<file path="config.mk">
export PLATFORM = asap7
export DESIGN_NAME = cpu_bus_responder
export DESIGN_NICKNAME = d
export VERILOG_FILES = /design/src/rtl/vga_pkg.sv /design/src/rtl/cpu_bus_responder_bus_sync.sv /design/src/rtl/cpu_bus_responder.sv
export SDC_FILE = /design/constraint.sdc
export NUM_CORES = 1
export LEC_CHECK = 0
export ABC_AREA = 1
export BUFFER_PORTS_ARGS = -buffer_cell BUFx2_ASAP7_75t_R
export CAP_MARGIN = 10
export CELL_PAD_IN_SITES_DETAIL_PLACEMENT = 1
export CELL_PAD_IN_SITES_GLOBAL_PLACEMENT = 1
export CORE_ASPECT_RATIO = 0.75
export CORE_UTILIZATION = 45
export CORNER = BC
export DETAILED_ROUTE_END_ITERATION = 12
export PLACE_DENSITY = 0.87
export RECOVER_POWER = 100
export SYNTH_ARGS = -nofsm -noshare
export SYNTH_HDL_FRONTEND = slang
export SYNTH_SLANG_ARGS = --single-unit
</file>
<file path="constraint.sdc">
# times in ps, capacitances in fF
create_clock -name clk_25mhz -period 600 [get_ports clk_25mhz]
set_input_delay 60 -clock clk_25mhz [delete_from_list [all_inputs] [get_ports clk_25mhz]]
set_output_delay 60 -clock clk_25mhz [all_outputs]
set_load 10 [all_outputs]
</file>
<file path="src/rtl/vga_pkg.sv">
// Shared definitions for the VGA card CPU bus responder: register map,
// opcodes, status bit positions and the opcode argument-count table.
package vga_pkg;

    localparam logic [3:0] REG_MODE   = 4'h0;
    localparam logic [3:0] REG_OPCODE = 4'h1;
    localparam logic [3:0] REG_ARG0   = 4'h2;
    localparam logic [3:0] REG_STATUS = 4'hF;

    localparam logic [7:0] OP_TEXT_WRITE    = 8'h00;
    localparam logic [7:0] OP_TEXT_POSITION = 8'h01;
    localparam logic [7:0] OP_TEXT_CLEAR    = 8'h02;
    localparam logic [7:0] OP_WRITE_PIXEL   = 8'h10;

    localparam int ST_READY      = 7;
    localparam int ST_OVERRUN    = 2;
    localparam int ST_BAD_OPCODE = 1;
    localparam int ST_BUSY       = 0;

    typedef enum logic {
        S_IDLE = 1'b0,
        S_PEND = 1'b1
    } disp_state_e;

    // Number of argument bytes an opcode takes; 0 marks an unknown opcode.
    function automatic logic [3:0] arg_count(input logic [7:0] op);
        case (op)
            OP_TEXT_WRITE:    arg_count = 4'd2;
            OP_TEXT_POSITION: arg_count = 4'd2;
            OP_TEXT_CLEAR:    arg_count = 4'd1;
            OP_WRITE_PIXEL:   arg_count = 4'd1;
            default:          arg_count = 4'd0;
        endcase
    endfunction

endpackage

</file>
<file path="src/rtl/cpu_bus_responder_bus_sync.sv">
// Multi-stage synchronizer for the packed CPU bus pins plus a falling-edge
// detect on the synchronized phi2 bit. The whole bus goes through the same
// flops so address/data/control stay aligned with phi2 in the clk domain.
module bus_sync #(
    parameter int W        = 16,
    parameter int STAGES   = 2,
    parameter int PHI2_BIT = 15
) (
    input  logic         clk,
    input  logic         rst,
    input  logic [W-1:0] din,
    output logic [W-1:0] dout,
    output logic         phi2_fall
);

    logic [STAGES-1:0][W-1:0] sync_q, sync_d;
    logic                     phi2_prev_q, phi2_prev_d;

    // Shift the raw pins down the chain; remember last synchronized phi2.
    always_comb begin
        sync_d[0] = din;
        for (int i = 1; i < STAGES; i++) sync_d[i] = sync_q[i-1];
        phi2_prev_d = sync_q[STAGES-1][PHI2_BIT];
    end

    // Synchronizer and edge-detect registers.
    always_ff @(posedge clk or posedge rst) begin
        if (rst) begin
            sync_q      <= '0;
            phi2_prev_q <= 1'b0;
        end else begin
            sync_q      <= sync_d;
            phi2_prev_q <= phi2_prev_d;
        end
    end

    assign dout      = sync_q[STAGES-1];
    assign phi2_fall = phi2_prev_q & ~dout[PHI2_BIT];

endmodule

</file>
<file path="src/rtl/cpu_bus_responder.sv">
// 65C02 bus target for the VGA card. Reads are served combinationally from
// the raw pins; writes are synchronized into clk_25mhz, captured during the
// phi2 high phase and committed on the phi2 fall. A completed instruction is
// handed to the executor over a valid/ready handshake.
module cpu_bus_responder
    import vga_pkg::*;
#(
    parameter int SYNC_STAGES = 2,
    parameter int NUM_ARGS    = 13
) (
    input  logic                  clk_25mhz,
    input  logic                  reset,
    input  logic                  phi2,
    input  logic                  ce0,
    input  logic                  ce1b,
    input  logic                  rw,
    input  logic [3:0]            addr,
    input  logic [7:0]            data_in,
    output logic [7:0]            data_out,
    output logic                  data_oe,
    output logic [7:0]            mode,
    output logic                  instr_valid,
    output logic [7:0]            instr_opcode,
    output logic [8*NUM_ARGS-1:0] instr_args,
    input  logic                  instr_ready,
    input  logic                  exec_busy
);

    localparam int BUS_W = 16;

    logic [BUS_W-1:0] bus_raw, bus_s;
    logic             phi2_fall;
    logic             phi2_s, sel_s, rw_s;
    logic [3:0]       addr_s;
    logic [7:0]       data_s;

    logic [7:0]                mode_q, mode_d;
    logic [7:0]                opcode_q, opcode_d;
    logic [NUM_ARGS-1:0][7:0]  args_q, args_d;
    logic                      bad_opcode_q, bad_opcode_d;
    logic                      overrun_q, overrun_d;
    logic                      trig_pending_q, trig_pending_d;
    logic                      wr_pend_q, wr_pend_d;
    logic [3:0]                wr_addr_q, wr_addr_d;
    logic [7:0]                wr_data_q, wr_data_d;
    disp_state_e               state_q, state_d;

    logic       trigger;
    logic [3:0] wr_k, op_argc, rd_k;
    logic       busy;
    logic [7:0] status;

    assign bus_raw = {phi2, ce0, ce1b, rw, addr, data_in};

    bus_sync #(
        .W        (BUS_W),
        .STAGES   (SYNC_STAGES),
        .PHI2_BIT (BUS_W - 1)
    ) u_bus_sync (
        .clk       (clk_25mhz),
        .rst       (reset),
        .din       (bus_raw),
        .dout      (bus_s),
        .phi2_fall (phi2_fall)
    );

    assign phi2_s = bus_s[15];
    assign sel_s  = bus_s[14] & ~bus_s[13];
    assign rw_s   = bus_s[12];
    assign addr_s = bus_s[11:8];
    assign data_s = bus_s[7:0];

    assign instr_valid  = (state_q == S_PEND);
    assign instr_opcode = opcode_q;
    assign instr_args   = args_q;
    assign mode         = mode_q;

    // Write capture/commit, trigger decision and dispatch FSM next state.
    always_comb begin
        mode_d         = mode_q;
        opcode_d       = opcode_q;
        args_d         = args_q;
        bad_opcode_d   = bad_opcode_q;
        overrun_d      = overrun_q;
        trig_pending_d = trig_pending_q;
        wr_pend_d      = wr_pend_q;
        wr_addr_d      = wr_addr_q;
        wr_data_d      = wr_data_q;
        state_d        = state_q;
        trigger        = 1'b0;
        wr_k           = wr_addr_q - REG_ARG0;
        op_argc        = arg_count(opcode_q);

        case (state_q)
            S_IDLE: if (trig_pending_q) begin
                state_d        = S_PEND;
                trig_pending_d = 1'b0;
            end
            S_PEND: if (instr_ready) state_d = S_IDLE;
            default: state_d = S_IDLE;
        endcase

        // Keep re-sampling through the high phase so the commit uses the
        // last stable address/data, even if sel drops together with phi2.
        if (phi2_s && sel_s && !rw_s) begin
            wr_pend_d = 1'b1;
            wr_addr_d = addr_s;
            wr_data_d = data_s;
        end

        if (phi2_fall && wr_pend_q) begin
            wr_pend_d = 1'b0;
            if (wr_addr_q == REG_MODE) begin
                mode_d = wr_data_q;
            end else if (wr_addr_q == REG_OPCODE) begin
                // Opcode is part of the payload, so it is frozen while pending.
                if (state_q != S_PEND) begin
                    opcode_d     = wr_data_q;
                    bad_opcode_d = 1'b0;
                    overrun_d    = 1'b0;
                end
            end else if (wr_addr_q != REG_STATUS && int'(wr_k) < NUM_ARGS) begin
                if (state_q != S_PEND) args_d[wr_k] = wr_data_q;
                if (op_argc == 4'd0) begin
                    if (wr_addr_q == REG_ARG0) bad_opcode_d = 1'b1;
                end else if (4'(wr_k + 4'd1) == op_argc) begin
                    trigger = 1'b1;
                end
            end
        end

        // A trigger while something is still outstanding drops the new
        // instruction rather than corrupting the one in flight.
        if (trigger) begin
            if (state_q == S_PEND || exec_busy || trig_pending_q) overrun_d = 1'b1;
            else trig_pending_d = 1'b1;
        end
    end

    // State registers.
    always_ff @(posedge clk_25mhz or posedge reset) begin
        if (reset) begin
            mode_q         <= '0;
            opcode_q       <= '0;
            args_q         <= '0;
            bad_opcode_q   <= 1'b0;
            overrun_q      <= 1'b0;
            trig_pending_q <= 1'b0;
            wr_pend_q      <= 1'b0;
            wr_addr_q      <= '0;
            wr_data_q      <= '0;
            state_q        <= S_IDLE;
        end else begin
            mode_q         <= mode_d;
            opcode_q       <= opcode_d;
            args_q         <= args_d;
            bad_opcode_q   <= bad_opcode_d;
            overrun_q      <= overrun_d;
            trig_pending_q <= trig_pending_d;
            wr_pend_q      <= wr_pend_d;
            wr_addr_q      <= wr_addr_d;
            wr_data_q      <= wr_data_d;
            state_q        <= state_d;
        end
    end

    assign busy = instr_valid | exec_busy | trig_pending_q;

    // Status byte and combinational read mux on the raw bus pins.
    always_comb begin
        status                = '0;
        status[ST_READY]      = ~reset;
        status[ST_OVERRUN]    = overrun_q;
        status[ST_BAD_OPCODE] = bad_opcode_q;
        status[ST_BUSY]       = busy;
        rd_k                  = addr - REG_ARG0;
        data_out              = '0;
        if (addr == REG_MODE)                   data_out = mode_q;
        else if (addr == REG_OPCODE)            data_out = opcode_q;
        else if (addr == REG_STATUS)            data_out = status;
        else if (int'(rd_k) < NUM_ARGS)         data_out = args_q[rd_k];
    end

    assign data_oe = ce0 & ~ce1b & rw & phi2;

endmodule

</file>
-- Word level (Yosys, flattened, before mapping)
Cells that the tools add are included.
W data, S select, Z words.
- register bits after elaboration: 170
- bits in latches: 0
- memory bits (writable): 0
- memory bits (read-only): 0
- output and inout port bits: 130
- memories: 0
- add/subtract/negate cells: 3
- multipliers: 0
- divide/modulo/power cells: 0
- order comparisons: 5
- eq/ne operators: 10
- shifts and indexed selects: 0
- multiplexer cells: 35
- bitwise operators: 14
- reduce and logical (&&, ||, !) cells: 22
- operator list (cell ; count):
    $bwmux W104 ; 1
    $mux W8 ; 6
    $bmux W8 S4 ; 1
    $demux W8 S4 ; 1
    $mux W1 ; 24
    $logic_not A4 Y1 ; 3
    $lt A4 B5 Y1 const B ; 2
    $eq A4 B1 Y1 const B ; 2
    $eq A8 B1 Y1 const B ; 1
    $eq A8 B2 Y1 const B ; 1
    $eq A8 B5 Y1 const B ; 1
    $logic_not A8 Y1 ; 1
    $lt A4 B4 Y1 const B ; 2
    $reduce_bool A2 Y1 ; 4
    $sub A4 B2 Y4 const B ; 2
    $not A1 Y1 ; 7
    $reduce_and A6 Y1 ; 1
    $and A1 B1 Y1 ; 5
    $logic_and A1 B1 Y1 ; 5
    $reduce_and A5 Y1 ; 1
    $add A4 B1 Y4 const B ; 1
    $eq A4 B2 Y1 const B ; 1
    $eq A4 B4 Y1 ; 1
    $eq A4 B4 Y1 const B ; 1
    other kinds (11) ; 14

-- Logic depth before layout (Yosys ltp)
Gate-level depths: netlist (run 1).
- word-level depth: 11
- mapped depth: 10

-- Hierarchy
From an unflattened synthesis (run 1), not the netlist that was laid out.
- cells, all modules: 1060
- area total of the unflattened synthesis: 148.803 sq um
- modules (own cells, without submodules) (module ; instances ; cells an instance ; area each (sq um) ; sequential area each (sq um)):
    cpu_bus_responder ; 1 ; 992 ; 134.617 ; 51.934
    bus_sync ; 1 ; 68 ; 14.186 ; 12.510

-- Worst setup path after synthesis (run 1)
OpenSTA, ideal clock, no wires.
- path type: input-to-output
- start point: input port reset
- end point: output port data_out[7]
- data arrival time: 514.6 ps
- data required time: 540.0 ps
- slack: 25.4 ps
- stages on the path: 5
- path through: INVx1 -> NAND2x1 -> NAND2x1 -> NOR2x1 -> NAND3x1
- longest elaborated chain between the ends: 4
- RTL lines (item ; line ; RTL):
    start, declared ; cpu_bus_responder.sv:12 ; input logic reset,
    $not A1 Y1 ; cpu_bus_responder.sv:172 ; status[ST_READY] = ~reset;
    $mux W8 ; cpu_bus_responder.sv:180 ; else if (addr == REG_STATUS) data_out = status;
    $mux W8 ; cpu_bus_responder.sv:179 ; else if (addr == REG_OPCODE) data_out = opcode_q;
    $mux W8 ; cpu_bus_responder.sv:178 ; if (addr == REG_MODE) data_out = mode_q;
    end, declared ; cpu_bus_responder.sv:19 ; output logic [7:0] data_out,
No other way between the ends.

-- Final worst setup path (run 1)
- start point: register wr_addr_q[3]
- end point: register args_q, in the netlist instr_args[36]
- longest elaborated chain between the ends: 6
- RTL lines (item ; line ; RTL):
    start, declared ; cpu_bus_responder.sv:44 ; logic [3:0] wr_addr_q, wr_addr_d;
    start signal, assigned ; cpu_bus_responder.sv:161 ; wr_addr_q <= wr_addr_d;
    $sub A4 B2 Y4 ; cpu_bus_responder.sv:91 ; wr_k = wr_addr_q - REG_ARG0;
    $lt A4 B5 Y1 (not written as such) / $ge A4 B1 Y1 (equally long branches) ; cpu_bus_responder.sv:123 ; if (state_q != S_PEND) args_d[wr_k] = wr_data_q;
    $logic_and A1 B1 Y1 (not written as such) ; cpu_bus_responder.sv:123 ;
    $mux W8 (not written as such) ; cpu_bus_responder.sv:123 ;
    $demux W8 S4 ; cpu_bus_responder.sv:123 ;
    $bwmux W104 ; cpu_bus_responder.sv:123 ;
    end signal, assigned ; cpu_bus_responder.sv:156 ; args_q <= args_d;
    end, declared ; cpu_bus_responder.sv:39 ; logic [NUM_ARGS-1:0][7:0] args_q, args_d;
Parallel ways exist; a longest one is shown, timed or not.
A chain may end at the register's enable or synchronous reset.

==> results of run 1 <==
-- worst max-delay path: stages, from the launching register on --
cell and delay [ps]:
DFFASRHQNx1 65, NAND2x1 74, NOR2x1 27, INVx1 19, NAND2x1 11, NOR2x1 52, INVx1 85, OA21x2 38
NOR2x1 9
-- flip-flops by register name (all words and copies together) (netlist names) --
register                count
bad_opcode_q                1
wr_addr_q                   4
instr_args                104
wr_data_q                   8
instr_valid                 1
overrun_q                   1
u_bus_sync.dout            16
instr_opcode                8
mode                        8
u_bus_sync.sync_d          16
u_bus_sync.phi2_prev_q      1
wr_pend_q                   1
trig_pending_q              1
-- worst max-delay path by stage --
stage	start	to	slack, ps	cells past startpoint
finish	wr_addr_q[3]$_DFFE_PP0P_	instr_args[36]$_DFFE_PP0P_	185	8
global route	wr_addr_q[3]$_DFFE_PP0P_	instr_args[35]$_DFFE_PP0P_	180	8
CTS	addr[0]	data_out[3]	219	8
detailed placement	addr[0]	data_out[3]	218	8
global placement	addr[0]	data_out[7]	223	8
floorplan	reset	data_out[7]	25	5
-- metal layers --
metal | up-vias | wire length (um)
M4 | 112 | 560
M7 | - | 0
M5 | 0 | 101
M3 | 811 | 1860
M6 | 0 | 0
M1 | 3655 | -
M2 | 5986 | 1430
-- synthesized netlist by cell type (all sizes together) --
master / count / area, um2
OAI21: 48 / 5.60
AOI22: 12 / 1.75
AND2: 6 / 0.525
OR2: 2 / 0.175
AOI21: 98 / 11.4
NAND2: 144 / 13.4
NOR2: 116 / 10.4
NAND3: 16 / 3.09
AND3: 20 / 1.75
TIEHI: 1 / 0.0437
AND4: 2 / 0.204
BUF: 67 / 5.93
OA21: 24 / 2.45
NOR3: 79 / 12.8
XOR2: 2 / 0.321
INV: 180 / 7.99
DFFASRHQN: 170 / 64.4
AO21: 55 / 4.81
-- final cells by class --
type                       count  area share, %
tap                          114           1.96
inverter                     180           4.70
clock inverter                14           1.77
timing repair buffer         165           7.08
sequential                   170           38.0
multi-input combinational    624           40.1
tie                          170           4.38
clock buffer                  18           2.09
-- power by group through the flow --
stage               clock, uW  sequential, uW  combinational (uW)
finish                    380             615                1290
global route              394             620                1330
CTS                       382             614                1290
detailed placement          0             622                1290
global placement            0             619                1280
floorplan                   0             602                1080
-- stage by stage --
| step | power (uW) | utilization, % | std cells | area, um2 | worst slack (ps) |
|---|---|---|---|---|---|
| global route | 2340 | 52.9 | 1455 | 170 | 180 |
| detailed placement | 1910 | 50.8 | 1409 | 163 | 218 |
| floorplan | 1680 | - | 1211 | 154 | 25.4 |
| CTS | 2290 | 53.2 | 1455 | 171 | 219 |
| global placement | 1900 | 50.8 | 1409 | 163 | 223 |
| finish | 2280 | 52.9 | 1455 | 170 | 185 |
-- kinds of logic (layout without fill, tap and decap cells) --
logic type             after synthesis  count (layout)  synth area share [%]
AO/OA/AOI/OAI                      237             237                  17.7
flip-flops                         170             170                  43.8
AND/OR/NAND/NOR                    385             385                  28.8
other                                1             170                0.0297
buffers and inverters              247             377                  9.47
XOR/XNOR                             2               2                 0.218
==> impl_metrics.toml, run 1 <==
[sta]
fin_skew_ps = 4.40
relSlewSlack_pct = -33.4
max_freq_mhz = 2410
whs_ps = 4.06
drv_slew = 150
period_minus_slack_ps = 415
setup_tns_ps = 0
finalCritPeriodShare_pct = 69.2
setup_viol = 0
rsz0062_at_grt = "no"
tightestPinTransition_ps = 427
hold_viol_final = 0

[yosys]
ys_ff_latch = 170
synth_area_per_cell_um2 = 0.141
yosysSeqAreaShare_pct = 43.8
syn_area_um2 = 147
synth_cells = 1042
synth_cell_types = 28
ys_warn_count = 1

[critical_path]
critPathRequiredTime_ps = 649
r2r_start = "wr_addr_q[3]$_DFFE_PP0P_"
startpoint_type = "register"
crit_fanout = 17
reg2reg_to = "instr_args[36]$_DFFE_PP0P_"
crit_type = "register to register"
endpoint_kind = "register"
ff2ff_setup_slack_ps = 185
worstPathArrival_ps = 464
reg2reg_depth = 8

[placement]
hpwl_um = 2900
place.gp.congestion = 0.602
io_buffers = 149

[clock_network]
clk_latency_ps = 65
cts_buffers = 17
cts.repair.resized = 0
cts-root-buf = "BUFx4"
cts.path.max_buffers = 2
post-cts-setup-buffers = 0
cts.sinks = 170
holdBufCountCts = 14
h-tree-depth = 4
clk_pin_slew_ps = 15
cts_tree = "built"

[routing]
via_per_inst = 7.26
vias = 10564
post_drt_wl_per_cell_um = 2.71
drt-initial-drc-count = 223
drc_errors = 0
dr.pass1.iters = 5
wirelength_um = 3950
final_antenna_net_count = 0

[run_status]
violations = "max-capacitance violations, max-slew violations"
status = "complete, but fails checks"

[die]
start_util_pct = 45.8
ios = 150
die_area_um2 = 404
fp-row-count = 57
coreArea_um2 = 321
die_y_um = 17.7
fp.dieW_um = 22.9

[worst_hold_path]
worst_hold_path_type = "input pin to register"
whs_path_depth = 2
min_to = "u_bus_sync.sync_d[19]$_DFF_PP0_"
hp-start = "data_in[3]"

[final_layout]
syn_to_final_growth_pct = 15.5
mostFrequentLayoutCells = "176 x INVx1, 170 x DFFASRHQNx1, 170 x TIEHIx1, 165 x BUFx2, 136 x NAND2x1"
regArea_um2 = 64.4
final_common_cell = "INVx1"
fill_cells = 2237
n_antenna_cell = 0
multi_input_area_um2 = 68.0
final_nets = 1348
drive_gt1_share_pct = 18.5

[power]
power.density_nw_per_um2 = 13400
total_leakage_power_uw = 0.0769
power.share.clock_pct = 16.7
internal-power_uw = 1040
switchingPower_uw = 1240
switching_share_pct = 54.5
combPwrFrac_pct = 56.4
p_seq_share_pct = 26.9
peakVddDrop_v = 0.00455

[grt]
m3_usage_pct = 23.0
grt_pass1_wl_um = 5820
grt_busiest_layer = "M2"
grt_pass1_vias = 9575
grt_overflow_total = 0
use_m4_pct = 4.90
track_usage_pct = 12.0
grt_max_degree = 123
use_m2_pct = 28.6

[run]
maxCapViolCount = 2
(Power assumes the default switching activity.)
==> run 2, diff against run 1 <==
==> constraint.sdc (replaced) <==
# times in ps, capacitances in fF
create_clock -name clk_25mhz -period 420 [get_ports clk_25mhz]
set_input_delay 42 -clock clk_25mhz [delete_from_list [all_inputs] [get_ports clk_25mhz]]
set_output_delay 42 -clock clk_25mhz [all_outputs]
set_load 10 [all_outputs]
==> impl_metrics.toml, run 2 (synthesis gave the netlist of run 1 again) <==
[critical_path]
critPathRequiredTime_ps = 475
endpoint_kind = "register"
startpoint_type = "register"
reg2reg_depth = 8
ff2ff_setup_slack_ps = 36
crit_fanout = 16
worstPathArrival_ps = 439
crit_type = "register to register"

[die]
ios = 150
die_y_um = 17.7
coreArea_um2 = 321
fp.dieW_um = 22.9
die_area_um2 = 404
fp-row-count = 57
start_util_pct = 45.8

[grt]
grt_max_degree = 95
grt_busiest_layer = "M2"
grt_pass1_wl_um = 5990
grt_overflow_total = 0
use_m4_pct = 4.67
track_usage_pct = 12.3
grt_pass1_vias = 9909
use_m2_pct = 29.5
m3_usage_pct = 23.9

[sta]
whs_ps = 4.05
drv_slew = 95
setup_tns_ps = 0
rsz0062_at_grt = "no"
fin_skew_ps = 5.37
setup_viol = 0
finalCritPeriodShare_pct = 91.4
period_minus_slack_ps = 384
relSlewSlack_pct = -38.3
max_freq_mhz = 2610
hold_viol_final = 0
tightestPinTransition_ps = 443

[routing]
vias = 10841
final_antenna_net_count = 0
via_per_inst = 7.24
drt-initial-drc-count = 296
wirelength_um = 4050
drc_errors = 0
post_drt_wl_per_cell_um = 2.70
dr.pass1.iters = 4

[final_layout]
final_common_cell = "BUFx2"
fill_cells = 2260
mostFrequentLayoutCells = "200 x BUFx2, 175 x INVx1, 170 x DFFASRHQNx1, 170 x TIEHIx1, 135 x NAND2x1"
syn_to_final_growth_pct = 17.9
n_antenna_cell = 0
final_nets = 1390
drive_gt1_share_pct = 21.0
largest_register_ffs = 104

[placement]
place.gp.congestion = 0.604
hpwl_um = 2920
io_buffers = 149

[clock_network]
cts.sinks = 170
post-cts-setup-buffers = 0
cts.repair.resized = 0
clk_latency_ps = 66
holdBufCountCts = 45
cts_buffers = 17
cts.path.max_buffers = 2
cts_tree = "built"
clk_pin_slew_ps = 16
cts-root-buf = "BUFx4"
h-tree-depth = 4

[run_status]
violations = "max-capacitance violations, max-slew violations"
status = "complete, but fails checks"

[worst_hold_path]
worst_hold_path_type = "input pin to register"
whs_path_depth = 4

[power]
power.density_nw_per_um2 = 18900
peakVddDrop_v = 0.00591
total_leakage_power_uw = 0.0790

[run]
maxCapViolCount = 1
run 2: cell types whose count changed in the layout (fill, tap and decap cells not counted), moves of 2 or more:
cell	change
BUFx2	+35
INVx4	-2
BUFx3	+6
CKINVDCx6p67	+2
run 2: routing by layer:
metal	vias up	wire length, um
M1	3740	-
M2	6163	1480
M3	837	1930
M4	101	557
M5	0	84
M6	0	0
M7	-	0
run 2: final cells by class:
type | instances | area (um2) | area share [%]
multi-input cells | 624 | 67.9 | 39.2
flip-flops and latches | 170 | 64.4 | 37.2
repair buffers | 207 | 15.3 | 8.80
inverters | 180 | 7.99 | 4.61
tie cells | 170 | 7.44 | 4.29
clock inverters | 15 | 3.63 | 2.09
clock buffers | 17 | 3.37 | 1.94
well taps | 114 | 3.32 | 1.92
run 2: power breakdown:
part	internal [uW]	leakage, uW	switching [uW]
combinational	453	0.0558	1390
sequential	776	0.0186	102
clock	258	0.00463	290
total	1490	0.0790	1790
run 2: metrics by stage:
stage	cells	total power (uW)	setup slack [ps]	area (um2)	utilization, %
after detailed placement	1420	2730	85.8	164	51.1
after floorplan	1211	2400	74.7	154	-
after global placement	1420	2710	93.0	164	51.1
after CTS	1497	3280	72.4	174	54.3
after global routing	1497	3360	29.7	173	54.0
final	1497	3270	36.2	173	54.0
run 2: path summary, 6_finish.rpt:
path                                                  from                              end
setup / recovery                  wr_addr_q[3]$_DFFE_PP0P_        instr_args[3]$_DFFE_PP0P_
hold / removal                                 instr_ready            instr_valid$_DFF_PP0_
setup reg to reg                  wr_addr_q[3]$_DFFE_PP0P_        instr_args[3]$_DFFE_PP0P_
hold reg to reg            u_bus_sync.sync_d[19]$_DFF_PP0_     u_bus_sync.dout[3]$_DFF_PP0_
max in group asynchronous                            reset       instr_args[58]$_DFFE_PP0P_
min in group asynchronous                            reset  u_bus_sync.sync_d[18]$_DFF_PP0_
run 2: worst max-delay path, stage by stage, from the launching register on:
cell	delay [ps]
DFFASRHQNx1	65
NAND2x1	72
NOR2x1	39
INVx2	15
NAND3x1	20
NOR2x1	42
NAND2x1	67
NAND2x1	30
OAI21x1	11
